### config.mk
export PLATFORM = asap7
export DESIGN_NAME = rc_node_mac_filter
export DESIGN_NICKNAME = d
export VERILOG_FILES = /design/src/rtl/discrete_pkg.sv /design/src/rtl/sat_round_shift.sv /design/src/rtl/rc_node_mac_filter.sv
export SDC_FILE = /design/constraint.sdc
export NUM_CORES = 1
export LEC_CHECK = 0
export BUFFER_PORTS_ARGS = -buffer_cell BUFx2_ASAP7_75t_R
export CAP_MARGIN = 5
export CORE_MARGIN = 0.5
export CORE_UTILIZATION = 52
export CORNER = TC
export CTS_BUF_LIST = BUFx8_ASAP7_75t_R
export CTS_CLUSTER_DIAMETER = 50
export DETAILED_ROUTE_END_ITERATION = 10
export PLACE_DENSITY = 0.86
export SLEW_MARGIN = 20
export SYNTH_ARGS = -nofsm -noshare
export SYNTH_HDL_FRONTEND = slang
export SYNTH_SLANG_ARGS = --single-unit
### constraint.sdc
# times in ps, capacitances in fF
create_clock -name clk -period 1300 [get_ports clk]
set_clock_uncertainty 10 [all_clocks]
set_input_delay 260 -clock clk [delete_from_list [all_inputs] [get_ports clk]]
set_output_delay 260 -clock clk [all_outputs]
set_load 1 [all_outputs]
### src/rtl/discrete_pkg.sv
// Shared Q-format helpers, FSM encoding and default coefficients for the
// discrete analog-node models.
package discrete_pkg;

  typedef enum logic [1:0] {
    ST_IDLE  = 2'd0,
    ST_MAC   = 2'd1,
    ST_SCALE = 2'd2,
    ST_OUT   = 2'd3
  } rc_state_e;

  localparam int DEF_NUM_INPUTS = 2;
  localparam int DEF_WIDTH      = 16;
  localparam int DEF_COEF_W     = 16;
  localparam int DEF_COEF_FRAC  = 12;
  localparam int DEF_A_COEF     = 4091;
  localparam int DEF_B_COEF [DEF_NUM_INPUTS] = '{2169, 3615};
  localparam int DEF_OUT_GAIN   = 4096;

  // Helpers work on a 64-bit signed carrier; callers keep operands well below that.
  localparam int QW = 64;

  // Arithmetic shift right by sh with round-half-up (sh >= 1).
  function automatic logic signed [QW-1:0] round_shift(input logic signed [QW-1:0] x,
                                                       input int sh);
    logic signed [QW-1:0] half;
    half = 64'sd1 <<< (sh - 1);
    return (x + half) >>> sh;
  endfunction

  // Clamp x to the range of a w-bit two's complement number.
  function automatic logic signed [QW-1:0] sat_to_width(input logic signed [QW-1:0] x,
                                                        input int w);
    logic signed [QW-1:0] hi, lo;
    hi = (64'sd1 <<< (w - 1)) - 64'sd1;
    lo = -(64'sd1 <<< (w - 1));
    if (x > hi) return hi;
    if (x < lo) return lo;
    return x;
  endfunction

endpackage

### src/rtl/sat_round_shift.sv
// Narrowing stage: round-half-up shift followed by signed saturation.
// Reports whether the clamp engaged.
module sat_round_shift
  import discrete_pkg::*;
#(
  parameter int IN_W  = 34,
  parameter int OUT_W = 16,
  parameter int SHIFT = 12
) (
  input  logic signed [IN_W-1:0]  din,
  output logic signed [OUT_W-1:0] dout,
  output logic                    sat
);

  logic signed [QW-1:0] wide, rs, cl;

  always_comb begin
    wide = QW'(din);
    rs   = round_shift(wide, SHIFT);
    cl   = sat_to_width(rs, OUT_W);
    dout = OUT_W'(cl);
    sat  = (cl != rs);
  end

endmodule

### src/rtl/rc_node_mac_filter.sv
// First-order discrete RC node: state' = A*state + sum(B_i*in_i) + BIAS,
// evaluated serially through one shared multiplier, then scaled by OUT_GAIN.
module rc_node_mac_filter
  import discrete_pkg::*;
#(
  parameter int                      NUM_INPUTS = DEF_NUM_INPUTS,
  parameter int                      WIDTH      = DEF_WIDTH,
  parameter int                      COEF_W     = DEF_COEF_W,
  parameter int                      COEF_FRAC  = DEF_COEF_FRAC,
  parameter int                      A_COEF     = DEF_A_COEF,
  parameter int                      B_COEF [NUM_INPUTS] = DEF_B_COEF,
  parameter logic signed [WIDTH-1:0] BIAS       = '0,
  parameter int                      OUT_GAIN   = DEF_OUT_GAIN
) (
  input  logic                          clk,
  input  logic                          I_RSTn,
  input  logic                          audio_clk_en,
  input  logic                          state_clr,
  input  logic [NUM_INPUTS*WIDTH-1:0]   in_bus,
  output logic signed [WIDTH-1:0]       v_out,
  output logic                          out_valid,
  output logic                          busy,
  output logic                          sat_flag,
  output logic                          overrun
);

  localparam int PROD_W = WIDTH + COEF_W;
  localparam int ACC_W  = WIDTH + COEF_W + $clog2(NUM_INPUTS + 2);
  localparam int KW     = (NUM_INPUTS < 1) ? 1 : $clog2(NUM_INPUTS + 1);

  localparam logic signed [COEF_W-1:0] A_C     = COEF_W'(A_COEF);
  localparam logic signed [COEF_W-1:0] G_C     = COEF_W'(OUT_GAIN);
  localparam logic signed [ACC_W-1:0]  BIAS_SH = ACC_W'(BIAS) <<< COEF_FRAC;

  rc_state_e                        st_q, st_d;
  logic [KW-1:0]                    k_q, k_d;
  logic signed [ACC_W-1:0]          acc_q, acc_d;
  logic [NUM_INPUTS-1:0][WIDTH-1:0] in_cap_q, in_cap_d;
  logic signed [WIDTH-1:0]          state_q, state_d;
  logic signed [WIDTH-1:0]          v_out_q, v_out_d;
  logic                             out_valid_q, out_valid_d;
  logic                             sat_flag_q, sat_flag_d;
  logic                             overrun_q, overrun_d;

  logic signed [COEF_W-1:0] mul_a;
  logic signed [WIDTH-1:0]  mul_b;
  logic signed [PROD_W-1:0] prod;
  logic signed [ACC_W-1:0]  srs_in;
  logic signed [WIDTH-1:0]  srs_out;
  logic                     srs_sat;
  logic                     start;

  // SCALE folds the supply term in before narrowing; OUT narrows the gain product as-is.
  assign srs_in = (st_q == ST_SCALE) ? (acc_q + BIAS_SH) : acc_q;

  sat_round_shift #(
    .IN_W  (ACC_W),
    .OUT_W (WIDTH),
    .SHIFT (COEF_FRAC)
  ) u_narrow (
    .din  (srs_in),
    .dout (srs_out),
    .sat  (srs_sat)
  );

  // Operand mux: term k of the MAC sequence, or OUT_GAIN*state_next during SCALE.
  always_comb begin
    mul_a = A_C;
    mul_b = state_q;
    for (int i = 0; i < NUM_INPUTS; i++) begin
      if (k_q == KW'(i + 1)) begin
        mul_a = COEF_W'(B_COEF[i]);
        mul_b = in_cap_q[i];
      end
    end
    if (st_q == ST_SCALE) begin
      mul_a = G_C;
      mul_b = srs_out;
    end
  end

  assign prod = PROD_W'(mul_a) * PROD_W'(mul_b);

  // A strobe landing on the OUT cycle starts the next update back-to-back.
  assign start = audio_clk_en && ((st_q == ST_IDLE) || (st_q == ST_OUT));

  always_comb begin
    st_d        = st_q;
    k_d         = k_q;
    acc_d       = acc_q;
    in_cap_d    = in_cap_q;
    state_d     = state_q;
    v_out_d     = v_out_q;
    out_valid_d = 1'b0;
    sat_flag_d  = sat_flag_q;
    overrun_d   = overrun_q;

    unique case (st_q)
      ST_IDLE: ;
      ST_MAC: begin
        overrun_d = overrun_q | audio_clk_en;
        acc_d     = acc_q + ACC_W'(prod);
        if (k_q == KW'(NUM_INPUTS)) st_d = ST_SCALE;
        else                        k_d  = k_q + KW'(1);
      end
      ST_SCALE: begin
        overrun_d  = overrun_q | audio_clk_en;
        state_d    = srs_out;
        sat_flag_d = sat_flag_q | srs_sat;
        acc_d      = ACC_W'(prod);
        st_d       = ST_OUT;
      end
      ST_OUT: begin
        v_out_d     = srs_out;
        sat_flag_d  = sat_flag_q | srs_sat;
        out_valid_d = 1'b1;
        st_d        = ST_IDLE;
      end
      default: st_d = ST_IDLE;
    endcase

    if (start) begin
      st_d     = ST_MAC;
      k_d      = '0;
      acc_d    = '0;
      in_cap_d = in_bus;
    end

    // Clear aborts everything in flight, including that cycle's flag updates.
    if (state_clr) begin
      st_d        = ST_IDLE;
      state_d     = '0;
      v_out_d     = '0;
      out_valid_d = 1'b0;
      sat_flag_d  = sat_flag_q;
      overrun_d   = overrun_q;
    end
  end

  always_ff @(posedge clk) begin
    if (!I_RSTn) begin
      st_q        <= ST_IDLE;
      k_q         <= '0;
      acc_q       <= '0;
      in_cap_q    <= '0;
      state_q     <= '0;
      v_out_q     <= '0;
      out_valid_q <= 1'b0;
      sat_flag_q  <= 1'b0;
      overrun_q   <= 1'b0;
    end else begin
      st_q        <= st_d;
      k_q         <= k_d;
      acc_q       <= acc_d;
      in_cap_q    <= in_cap_d;
      state_q     <= state_d;
      v_out_q     <= v_out_d;
      out_valid_q <= out_valid_d;
      sat_flag_q  <= sat_flag_d;
      overrun_q   <= overrun_d;
    end
  end

  assign v_out     = v_out_q;
  assign out_valid = out_valid_q;
  assign busy      = (st_q != ST_IDLE);
  assign sat_flag  = sat_flag_q;
  assign overrun   = overrun_q;

endmodule
Word-level counts from Yosys, hierarchy flattened
Index checks and enable logic that the tools add are counted.

word-level totals
  register bits after elaboration = 105
  output and inout port bits = 20
  word-level logic and storage cells = 65

operators by class
  add/sub/neg operators = 3
  multiply operators = 1
  order comparisons = 2
  equal/unequal tests = 8
  muxes and demuxes = 18
  bitwise operators = 5
  reductions and logical operators = 17

operator list
  kind                      count
  $mux W64                  4
  $mux W16                  5
  $pmux W34 S2              1
  $ne A64 B23 Y1            1
  $add A34 B13 Y35 const B  1
  $add A34 B32 Y34          1
  $mul A16 B16 Y32          1
  $gt A23 B16 Y1 const B    1
  $lt A23 B16 Y1 const B    1
  $mux W11                  1
  $reduce_and A2 Y1         5
  $reduce_or A2 Y1          4
  $eq A2 B2 Y1 const B      3
  $pmux W2 S3               1
  $mux W1                   5
  $eq A2 B1 Y1 const B      2
  $reduce_bool A2 Y1        2
  $reduce_bool A4 Y1        1
  $ne A3 B3 Y1 const B      1
  $not A1 Y1                3
  $reduce_bool A3 Y1        1
  $reduce_or A3 Y1          1
  $add A2 B1 Y2 const B     1
  $logic_not A2 Y1          1
  other kinds (5)           6

Depth between registers and ports, before layout
Gate-level depths: netlist of the first run.

  depth in word-level cells = 10
  depth in mapped cells = 42

Modules after synthesis
A second synthesis of the first run with hierarchy kept.

second synthesis, totals
  cells, all modules = 1948
  area, all modules = 224.867 µm²

modules (own cells, without submodules)
  module              instances  cells an instance  area each (µm²)
  rc_node_mac_filter  1          1849               213.291
  sat_round_shift     1          99                 11.577

Worst setup path before layout of the first run
No wires, ideal clock.

  path kind = register -> register
  start point = register k_q[0]
  end point = register acc_q[33]
  library setup time = 6.8 ps
  arrival = 1430.3 ps
  data required time = 1283.2 ps
  slack = -147.1 ps
  cell stages (with the launch flop) = 40
  path buffers = 10
  clock period less this slack = 1447.1 ps
  path through = DFFHQNx1 BUFx6f BUFx12f BUFx4f BUFx3 BUFx2 BUFx2 BUFx2 NOR2x1 AO21x1 AO21x1 BUFx2 NAND2x1 FAx1 FAx1 INVx1 AND2x2 FAx1 (+4 left out) OR2x2 AO21x1 OA211x2 BUFx2 AO21x1 AO21x1 AO32x1 BUFx3 AO21x1 NAND2x1 AND5x1 AO21x1 AO21x1 AO32x1 AO22x1 XNOR2x2 AO21x1 OA211x2

on the way
  cells in the longest elaborated chain, start to end = 7
  elaborated cells on any way between the ends = 11
  classes of those cells = add/sub (1); mul (1); eq/ne (2); mux (7)

ends and longest elaborated chain
  element                                      RTL line                   text
  from (decl)                                  rc_node_mac_filter.sv:36   logic [KW-1:0] k_q, k_d;
  from (signal assigned)                       rc_node_mac_filter.sv:153  k_q <= k_d;
  $eq A2 B1 Y1                                 rc_node_mac_filter.sv:71   if (k_q == KW'(i + 1)) begin
  $mux W16 / $mux W11 (equally long branches)  rc_node_mac_filter.sv:71
  $mux W16                                     rc_node_mac_filter.sv:71
  $mux W16                                     rc_node_mac_filter.sv:76   if (st_q == ST_SCALE) begin
  $mul A16 B16 Y32 (*)                         rc_node_mac_filter.sv:82   assign prod = PROD_W'(mul_a) * PROD_W'(mul_b);
  $add A34 B32 Y34                             rc_node_mac_filter.sv:102  acc_d = acc_q + ACC_W'(prod);
  $pmux W34 S2 (*)                             rc_node_mac_filter.sv:98   unique case (st_q)
  to (signal assigned)                         rc_node_mac_filter.sv:144  acc_q <= '0;
  to (signal assigned)                         rc_node_mac_filter.sv:154  acc_q <= acc_d;
  to (decl)                                    rc_node_mac_filter.sv:37   logic signed [ACC_W-1:0] acc_q, acc_d;

Every way passes the cells marked *; elsewhere a longest branch is shown, timed or not.
A chain may end at the register's enable or synchronous reset.

Worst setup path after layout of the first run
Same ends and word-level chain as after synthesis.

==> results of run 1 <==
-- how the worst max path moves through the flow --
stage                                        end                  from  depth (start not counted)
after floorplan           acc_q[33]$_SDFFE_PP0P_   k_q[0]$_SDFFE_PP0P_                         38
after global placement    acc_q[29]$_SDFFE_PP0P_   k_q[1]$_SDFFE_PP0P_                         36
after detailed placement  acc_q[33]$_SDFFE_PP0P_   k_q[1]$_SDFFE_PP0P_                         35
after CTS                 acc_q[33]$_SDFFE_PP0P_   k_q[0]$_SDFFE_PP0P_                         33
after global routing      acc_q[33]$_SDFFE_PP0P_  st_q[1]$_SDFFE_PP0P_                         27
final                     acc_q[33]$_SDFFE_PP0P_   k_q[0]$_SDFFE_PP0P_                         33
-- layout by cell type, fill, tap and decap left out, drive strengths merged, types with 21 or more instances in the layout --
| cell | count |
|---|---|
| XOR2 | 64 |
| AO21 | 158 |
| INV | 224 |
| XNOR2 | 122 |
| MAJ | 32 |
| AND2 | 154 |
| OR2 | 65 |
| AOI21 | 25 |
| NAND2 | 155 |
| OA211 | 109 |
| AO32 | 34 |
| AND3 | 81 |
| OR4 | 21 |
| NOR2 | 74 |
| BUF | 120 |
| DFFHQN | 105 |
| FA | 87 |
| OR3 | 63 |
| OA21 | 76 |
| OAI21 | 32 |
-- critical path, delay by kind of cell (launching register included) --
family	cells	cell delay [ps]
adders and majority gates	5	284
DFF	1	78
buffers and inverters	6	128
xor gates and xnor gates	3	138
and+or+nand+nor	6	157
AOI/OAI and AO/OA	13	457
-- metrics by stage --
stage | worst slack, ps | setup TNS, ps
floorplan | -31.7 | -126
global placement | 20.7 | 0
detailed placement | -0.361 | -0.361
CTS | 2.53 | 0
global route | 2.19 | 0
finish | 34.8 | 0
-- cell type report --
class | count | share of cell area
timing repair buffer | 110 | 0.0404
sequential | 105 | 0.135
inverter | 218 | 0.0422
clock buffer | 10 | 0.00770
clock inverter | 6 | 0.00237
tap | 150 | 0.0193
multi-input combinational | 1473 | 0.753
-- cell families (layout without fill, tap and decap cells) --
group | count (synthesis) | in the layout | synth area share
and+or+nand+nor | 650 | 650 | 0.269
buffers and inverters | 325 | 344 | 0.0830
xor gates and xnor gates | 186 | 186 | 0.136
adders and majority gates | 119 | 119 | 0.100
DFF | 105 | 105 | 0.139
AOI/OAI and AO/OA | 518 | 518 | 0.272
-- state kept, by name, summed over array words and instances (netlist names) --
name / count
acc_q: 34
in_cap_q: 32
k_q: 2
out_valid: 1
overrun: 1
sat_flag: 1
st_q: 2
state_q: 16
v_out: 16
-- layer usage --
| metal | share of wire | wire length, µm | vias to the layer above |
|---|---|---|---|
| M7 | 0 | 0 | - |
| M6 | 0.0011 | 5 | 0 |
| M5 | 0.022 | 104 | 4 |
| M4 | 0.14 | 652 | 124 |
| M3 | 0.50 | 2400 | 1323 |
| M2 | 0.34 | 1590 | 9198 |
| M1 | - | - | 6318 |
-- report_power, final --
| group | switching, mW | internal, mW | leakage, nW |
|---|---|---|---|
| registers | 0.00330 | 0.0988 | 23.4 |
| logic | 0.0487 | 0.0433 | 219 |
| clock network | 0.0357 | 0.0286 | 3.03 |
| total | 0.0877 | 0.171 | 245 |
-- timing repair --
item / in CTS / in global routing
setup endpoints to repair: 2 / 7
resized for setup: 0 / 8
endpoints found under the hold margin: 0 / 0
setup buffers: 1 / 22
pin swaps: 1 / 22
==> run summary, run 1 <==
Pin count of the biggest net entering global routing = 49
Synth Area per Inst = 0.115 µm²
Initial core utilization = 0.530
FF-to-FF End = acc_q[33]$_SDFFE_PP0P_
Synth Instances = 1903
WP data required = 1343 ps
Arr. time, crit path = 1309 ps
Syn_nets = 2026
Via count = 17000
CP Class = reg2reg
Hold_buf cts = 0
Antenna Diode Count = 0
Critical path peak fanout = 10
Synth top area share = 0.139
Worst min-delay path class = reg2reg
Pwr Total = 0.259 mW
Run status = finished, final reports clean
Max cap viols = 0
Cell area power density = 1140 nW/µm²
Fin. Hold Viols = 0
Area of the multi-input gates = 171 µm²
Worst reg2reg setup slack = 35 ps
IR drop worst, VDD = 608 µV
Endpoints failing setup = 0
CP max stage delay = 78 ps
GPL Wtd Cong = 0.639
Share of cells above drive strength 1 = 0.413
Final core occ = 0.548
Grt M2 use = 0.288
CTS tree = done
RR Startpoint = k_q[0]$_SDFFE_PP0P_
Crit end category = flip-flop
NumNets Final = 2040
GR peak layer = M2
WL final = 4750 µm
Worst-skew pair later-pin latency = 61 ps
Final period util = 0.973
RSZ-0062 raised after global routing = false
Hold path depth = 2
Worst hold margin = 56.5 ps
Slew headroom = 0.455
Area of the mapped netlist = 220 µm²
Std cell rows = 75
Largest area contributor in the netlist = DFFHQNx1
Fraction of registers with async set/reset = 0
Root Buffer Master = BUFx8
Detailed Place HPWL = 3810 µm
First-pass iteration count of the detailed router = 5
Fmax = 790 MHz
Core box area = 414 µm²
I/O pins = 56
GR Util M4 = 0.0295
Hold endpoint = overrun$_SDFFE_PN0P_
Sequential share of the synthesized area = 0.139
CTS H-tree depth = 3
Number of fill cells = 2024
I/O Buffers = 55
DR WL/cell = 2.29 µm
Antenna violation net count after detailed routing = 0
Final Max Slew Viols = 0
Grt ovf = 0
Seq. cell area = 30.7 µm²
First-pass GRT wire length = 7450 µm
Initial DRC count = 433
Most common cell in the netlist = INVx1
Clock transition at path regs = 20 ps
CTS max path bufs = 2
Syn. warnings = 1
Tightest Pin Transition = 174 ps
M3 usage = 0.258
Clock sinks = 105
Primary flip-flop cell chosen by synthesis mapping = DFFHQNx1
Leak pwr = 245 nW
Final instance area = 227 µm²
DRC violations left = 0
Fin crit period = 1265 ps
DR vias/cell = 8.19
Die Y = 21.6 µm
Min-Delay Startpoint = overrun$_SDFFE_PN0P_
Die Wd = 21.6 µm
Placed Instance Area = 223 µm²
P&R area growth vs syn = 3.43%
Num CTS Buffers = 9
Die area = 464 µm²
Vias in the first global route = 15200
#FFs+latches synth = 105
Non-filler cells, final = 2072
GRT Util Overall = 0.123
Cells taking the most area after synthesis = DFFHQNx1 14%, XNOR2x2 8.3%, FAx1 8.1%, AO21x1 6.3%, NAND2x1 6.1%
Slowest-stage cell, CP = DFFHQNx2
Placed Cells incl. Taps = 2033
Worst setup SP type = flip-flop
Unique cell type count in the Yosys netlist = 50
Most frequent cells after synthesis = 215 x INVx1, 158 x AO21x1, 154 x NAND2x1
Worst Reg-to-Reg Cells = 33
(Power assumes the default switching activity.)
==> run 2: changes to the inputs <==
--- a/config.mk
+++ b/config.mk
@@ -7,6 +7,7 @@
 export LEC_CHECK = 0
 export BUFFER_PORTS_ARGS = -buffer_cell BUFx2_ASAP7_75t_R
 export CAP_MARGIN = 5
+export CORE_ASPECT_RATIO = 0.8
 export CORE_MARGIN = 0.5
 export CORE_UTILIZATION = 52
 export CORNER = TC
@@ -14,6 +15,7 @@
 export CTS_CLUSTER_DIAMETER = 50
 export DETAILED_ROUTE_END_ITERATION = 10
 export PLACE_DENSITY = 0.86
+export SETUP_SLACK_MARGIN = 15.0
 export SLEW_MARGIN = 20
 export SYNTH_ARGS = -nofsm -noshare
 export SYNTH_HDL_FRONTEND = slang
==> run summary, run 2 (synthesis gave the netlist of run 1 again) <==
Worst setup SP type = flip-flop
Core box area = 414 µm² (about the same)
CP Class = reg2reg
Sw Share = 0.344 (+0.00513)
Num CTS Buffers = 9 (unchanged)
CP max stage delay = 69 ps (-9 ps)
Endpoints failing setup = 0 (unchanged)
I/O pins = 56 (unchanged)
Biggest register = acc_q
Run status = finished, final reports clean
WL final = 4970 µm (+4.5%)
IR drop worst, VDD = 720 µV (+18%)
DR WL/cell = 2.42 µm (+5.5%)
Die Wd = 24.0 µm (+11%)
Pin count of the biggest net entering global routing = 58 (+18%)
Placed Cells incl. Taps = 2012 (-1.0%)
Std cell rows = 67 (-11%)
Clock sinks = 105 (unchanged)
First-pass GRT wire length = 7710 µm (+3.4%)
Final period util = 0.975 (+0.00196)
Cell Int Power = 0.172 mW (+0.75%)
First-pass iteration count of the detailed router = 4 (-1)
Clock transition at path regs = 21 ps (about the same)
Crit end category = flip-flop
Flop pwr share = 0.389 (-0.006)
Biggest registers after layout = acc_q: 34 flops, in_cap_q: 32 flops
Cell mode on critical path = AO21x1
Arr. time, crit path = 1312 ps (+3 ps)
Detailed Place HPWL = 3960 µm (+3.8%)
Final core occ = 0.549 (+0.000891)
GPL Wtd Cong = 0.632 (-1.1%)
Tightest Pin Transition = 182 ps (+7.25 ps)
Max cap viols = 0 (unchanged)
Worst Reg-to-Reg Cells = 35 (+6.1%)
Fmax = 789 MHz (-0.20%)
Antenna violation net count after detailed routing = 0 (unchanged)
Critical path peak fanout = 57 (+47)
Crit path depth = 35 (+6.1%)
Setup_tns = 0 ps (unchanged)
Root Buffer Master = BUFx8
Slowest-stage cell, CP = FAx1
Largest delay contributor family on the critical path = compound AO/OA/AOI/OAI gates
Die area = 465 µm² (about the same)
Share of cells above drive strength 1 = 0.415 (+0.00199)
Logic gate share of total power = 0.359 (+0.002)
Fin crit period = 1268 ps (+2.55 ps)
Worst min-delay path class = reg2reg
Number of fill cells = 1898 (-6.2%)
Non-filler cells, final = 2054 (-0.87%)
P&R area growth vs syn = 3.53%
Commonest non-fill, non-tap cell in the layout = INVx1
Slew headroom = 0.433 (-0.0227)
Pwr Total = 0.263 mW (+1.5%)
Hold_buf cts = 0 (unchanged)
WP data required = 1344 ps (about the same)
Antenna Diode Count = 0 (unchanged)
CTS max path bufs = 2 (unchanged)
I/O Buffers = 55 (unchanged)
Leak pwr = 246 nW (+0.29%)
Max reg flops = 34 (unchanged)
DRC violations left = 0 (unchanged)
Crit path buf inv count = 6 (unchanged)
Grt ovf = 0 (unchanged)
Vias in the first global route = 15100 (-0.97%)
Fin. Hold Viols = 0 (unchanged)
Via count = 17200 (+1.2%)
CTS tree = done
CTS H-tree depth = 3 (unchanged)
Cell area power density = 1160 nW/µm² (+1.4%)
Worst-skew pair later-pin latency = 61 ps (about the same)
DR vias/cell = 8.36 (+2.1%)
Commonest non-fill, non-tap cells in the layout = 212 x INVx1, 153 x AO21x1, 151 x NAND2x1
GRT Util Overall = 0.126 (+0.00286)
NumNets Final = 2038 (-0.098%)
Hold path depth = 2 (unchanged)
Initial core utilization = 0.530 (about the same)
Initial DRC count = 460 (+6.2%)
Clk pwr share = 0.252 (+0.003)
RSZ-0062 raised after global routing = false
Worst reg2reg setup slack = 32 ps (-3 ps)
Net switching power = 0.0904 mW (+3.1%)
Final Max Slew Viols = 0 (unchanged)
Worst hold margin = 56.2 ps (-0.244 ps)
Die Y = 19.4 µm (-10%)
-- run 2: cell types whose count changed in the layout (fill, tap and decap cells not counted), sizes merged --
cell     previous run  this run
INV               224       222
BUF               120       118
CKINVDC             0         2
-- run 2: power by group through the flow --
stage                     sequential (mW)  clock, mW  combinational [mW]
after floorplan                     0.105          0              0.0810
after global placement              0.106          0              0.0889
after detailed placement            0.106          0              0.0903
after CTS                           0.102     0.0666              0.0912
after global routing                0.102     0.0696              0.0978
final                               0.102     0.0663              0.0943
-- run 2: worst paths after layout --
path | from | to
min reg2reg | overrun$_SDFFE_PN0P_ | overrun$_SDFFE_PN0P_
max | st_q[1]$_SDFFE_PP0P_ | acc_q[33]$_SDFFE_PP0P_
max reg2reg | st_q[1]$_SDFFE_PP0P_ | acc_q[33]$_SDFFE_PP0P_
min | overrun$_SDFFE_PN0P_ | overrun$_SDFFE_PN0P_
-- run 2: stage by stage --
| step | cell area, µm² | worst slack, ps |
|---|---|---|
| 6_report | 227 | 32.2 |
| 5_1_grt | 227 | 9.56 |
| 4_1_cts | 225 | 23.9 |
| 3_5_place_dp | 222 | -12.7 |
| 3_3_place_gp | 222 | 10.3 |
| 2_1_floorplan | 221 | -31.7 |
-- run 2: layer usage --
metal  up-vias  wire length, µm  GRT usage
M1        6314                -          -
M2        9338             1740      0.315
M3        1459             2300      0.237
M4          61              880     0.0556
M5           6               36    0.00949
M6           0               11          0
M7           -                0          0
-- run 2: what timing repair did --
item,CTS,global route
gates resized for setup,1,13
setup buffers,9,17
pin swaps,5,21
setup endpoints to repair,5,7
-- run 2: cell type report --
cell class | count | area [µm²] | area share
Inverter | 218 | 9.65 | 0.0424
Timing Repair Buffer | 108 | 9.11 | 0.0401
Clock inverter | 6 | 1.02 | 0.00449
Tap cell | 134 | 3.91 | 0.0172
Sequential cell | 105 | 30.6 | 0.135
Multi-Input combinational cell | 1473 | 171 | 0.753
Clock buffer | 10 | 1.75 | 0.00769
-- run 2: worst reg2reg max path: cells and delay by family (launching register included) --
kind	cells	stage delay [ps]
AO/OA/AOI/OAI	12	366
AND/OR/NAND/NOR	9	246
buffers and inverters	6	211
flip-flops	1	60
XOR/XNOR	4	153
adder cells (fa/ha/maj)	4	217
==> run 3: changes to the inputs <==
--- a/config.mk
+++ b/config.mk
@@ -14,7 +14,8 @@
 export CTS_BUF_LIST = BUFx8_ASAP7_75t_R
 export CTS_CLUSTER_DIAMETER = 50
 export DETAILED_ROUTE_END_ITERATION = 10
-export PLACE_DENSITY = 0.86
+export HOLD_SLACK_MARGIN = 15.0
+export PLACE_DENSITY = 0.83
 export SETUP_SLACK_MARGIN = 15.0
 export SLEW_MARGIN = 20
 export SYNTH_ARGS = -nofsm -noshare
==> constraint.sdc (replaced) <==
# times in ps, capacitances in fF
create_clock -name clk -period 1550 [get_ports clk]
set_clock_uncertainty 10 [all_clocks]
set_input_delay 310 -clock clk [delete_from_list [all_inputs] [get_ports clk]]
set_output_delay 310 -clock clk [all_outputs]
set_load 1 [all_outputs]
==> run summary, run 3 (synthesis gave the netlist of run 1 again) <==
WP data required = 1594 ps (+250 ps)
Placed Cells incl. Taps = 1998 (-0.70%)
Slew headroom = 0.354 (-0.0791)
Antenna violation net count after detailed routing = 0 (unchanged)
DR vias/cell = 8.41 (+0.52%)
Hold endpoint = overrun$_SDFFE_PN0P_
DR WL/cell = 2.42 µm (about the same)
Fmax = 678 MHz (-14%)
Antenna Diode Count = 0 (unchanged)
NumNets Final = 2001 (-1.8%)
Setup Buffers After CTS = 0 (-9)
Fin. Hold Viols = 0 (unchanged)
Fin crit period = 1474 ps (+207 ps)
Worst Reg-to-Reg Cells = 31 (-11%)
Final instance area = 223 µm² (-2.0%)
CTS tree = done
Biggest registers after layout = acc_q: 34 flops, in_cap_q: 32 flops
P&R area growth vs syn = 1.49%
RSZ-0062 raised after global routing = false
Final period util = 0.951 (-0.0241)
Min-Delay Startpoint = overrun$_SDFFE_PN0P_
Run status = finished, final reports clean
Pin count of the biggest net entering global routing = 70 (+21%)
Post-place setup slack = 52.0 ps (+64.6 ps)
Detailed Place HPWL = 3890 µm (-1.6%)
DRC violations left = 0 (unchanged)
Root Buffer Master = BUFx8
Die Y = 19.4 µm (unchanged)
GPL Wtd Cong = 0.627 (-0.84%)
I/O Buffers = 55 (unchanged)
Non-filler cells, final = 2017 (-1.8%)
Crit end category = flip-flop
M2 WL = 1760 µm (+0.80%)
I/O pins = 56 (unchanged)
Max reg flops = 34 (unchanged)
Initial core utilization = 0.530 (unchanged)
Commonest non-fill, non-tap cells in the layout = 216 x INVx1, 158 x AO21x1, 154 x NAND2x1
Worst hold margin = 56.3 ps (+0.0345 ps)
Max cap viols = 0 (unchanged)
Biggest register = acc_q
CP Class = reg2reg
CTS max path bufs = 2 (unchanged)
Std cell rows = 67 (unchanged)
Worst reg2reg setup slack = 76 ps (+43 ps)
Wire length on M3 = 2230 µm (-2.8%)
Final Max Slew Viols = 0 (unchanged)
Grt ovf = 0 (unchanged)
Tightest Pin Transition = 207 ps (+25.3 ps)
FF-to-FF End = acc_q[33]$_SDFFE_PP0P_
IR drop worst, VDD = 538 µV (-25%)
Slowest-stage cell, CP = FAx1
Seq. cell area = 30.6 µm² (about the same)
RR Startpoint = k_q[0]$_SDFFE_PP0P_
Number of fill cells = 2032 (+7.1%)
Die Wd = 24.0 µm (unchanged)
CP max stage delay = 151 ps (+82 ps)
Top layer in use = M6
Clock sinks = 105 (unchanged)
Worst setup SP type = flip-flop
GRT Util Overall = 0.125 (-0.00138)
Die area = 465 µm² (unchanged)
WL final = 4880 µm (-1.8%)
Routed wl M4 = 836 µm (-5.0%)
Initial DRC count = 467 (+1.5%)
Critical path peak fanout = 24 (-58%)
Cell area power density = 968 nW/µm² (-16%)
Worst-skew pair later-pin latency = 61 ps (about the same)
Vias in the first global route = 14900 (-0.84%)
Endpoints failing setup = 0 (unchanged)
Share of cells above drive strength 1 = 0.396 (-0.0189)
Clock transition at path regs = 22 ps (about the same)
Commonest non-fill, non-tap cell in the layout = INVx1
Num CTS Buffers = 9 (unchanged)
Placed Instance Area = 220 µm² (-0.75%)
Worst Setup Slack, final = 75.7 ps (+43.5 ps)
Cell mode on critical path = AO21x1
First-pass GRT wire length = 7610 µm (-1.2%)
Core box area = 414 µm² (unchanged)
CTS H-tree depth = 3 (unchanged)
Area of the multi-input gates = 171 µm² (-0.31%)
Worst min-delay path class = reg2reg
Setup_tns = 0 ps (unchanged)
Leak pwr = 236 nW (-3.9%)
Hold path depth = 2 (unchanged)
Hold_buf cts = 0 (unchanged)
Via count = 17000 (-1.3%)
First-pass iteration count of the detailed router = 4 (unchanged)
Arr. time, crit path = 1518 ps (+207 ps)
Post-cts sizing count = 0 (-1)
run 3: cell count changes in the layout (fill, tap and decap cells not counted), sizes merged:
cell | previous run | this run
INV | 222 | 223
CKINVDC | 2 | 1
BUF | 118 | 81
run 3: through the flow:
step | util | power (mW)
2_1_floorplan | - | 0.156
3_3_place_gp | 0.532 | 0.162
3_5_place_dp | 0.532 | 0.163
4_1_cts | 0.538 | 0.215
5_1_grt | 0.538 | 0.222
6_report | 0.538 | 0.216
run 3: how the worst max path moves through the flow:
stage	from	end	slack, ps	cells past startpoint
global route	k_q[0]$_SDFFE_PP0P_	acc_q[33]$_SDFFE_PP0P_	40	38
finish	k_q[0]$_SDFFE_PP0P_	acc_q[33]$_SDFFE_PP0P_	76	31
global placement	k_q[0]$_SDFFE_PP0P_	acc_q[30]$_SDFFE_PP0P_	77	31
detailed placement	k_q[0]$_SDFFE_PP0P_	acc_q[30]$_SDFFE_PP0P_	52	31
floorplan	k_q[0]$_SDFFE_PP0P_	acc_q[33]$_SDFFE_PP0P_	103	39
CTS	k_q[0]$_SDFFE_PP0P_	acc_q[30]$_SDFFE_PP0P_	46	31
run 3: per-layer routing:
metal,track usage,up-vias
M4,0.0496,81
M6,0,0
M2,0.314,9210
M1,-,6238
M3,0.235,1424
M5,0.0115,4
M7,0,-
run 3: layout make-up:
class	count	share of cell area
Clock buffer	10	0.00785
Clock inverter	6	0.00321
Inverter	218	0.0430
Multi-Input combinational cell	1473	0.766
Sequential cell	105	0.137
Tap cell	134	0.0175
Timing Repair Buffer	71	0.0248
run 3: report_power, final:
part | switching (mW) | total (mW) | internal [mW] | leakage, nW
Combinational | 0.0408 | 0.0756 | 0.0346 | 210
Sequential | 0.00311 | 0.0860 | 0.0828 | 23.3
Clock | 0.0304 | 0.0543 | 0.0239 | 2.96
run 3: worst max-delay path: cells and delay by family (launching register included):
| kind | cells | cell delay [ps] |
|---|---|---|
| AO/OA/AOI/OAI | 15 | 543 |
| adder cells (fa/ha/maj) | 4 | 417 |
| AND/OR/NAND/NOR | 8 | 215 |
| flip-flops | 1 | 107 |
| XOR/XNOR | 2 | 89 |
| buffers and inverters | 2 | 75 |
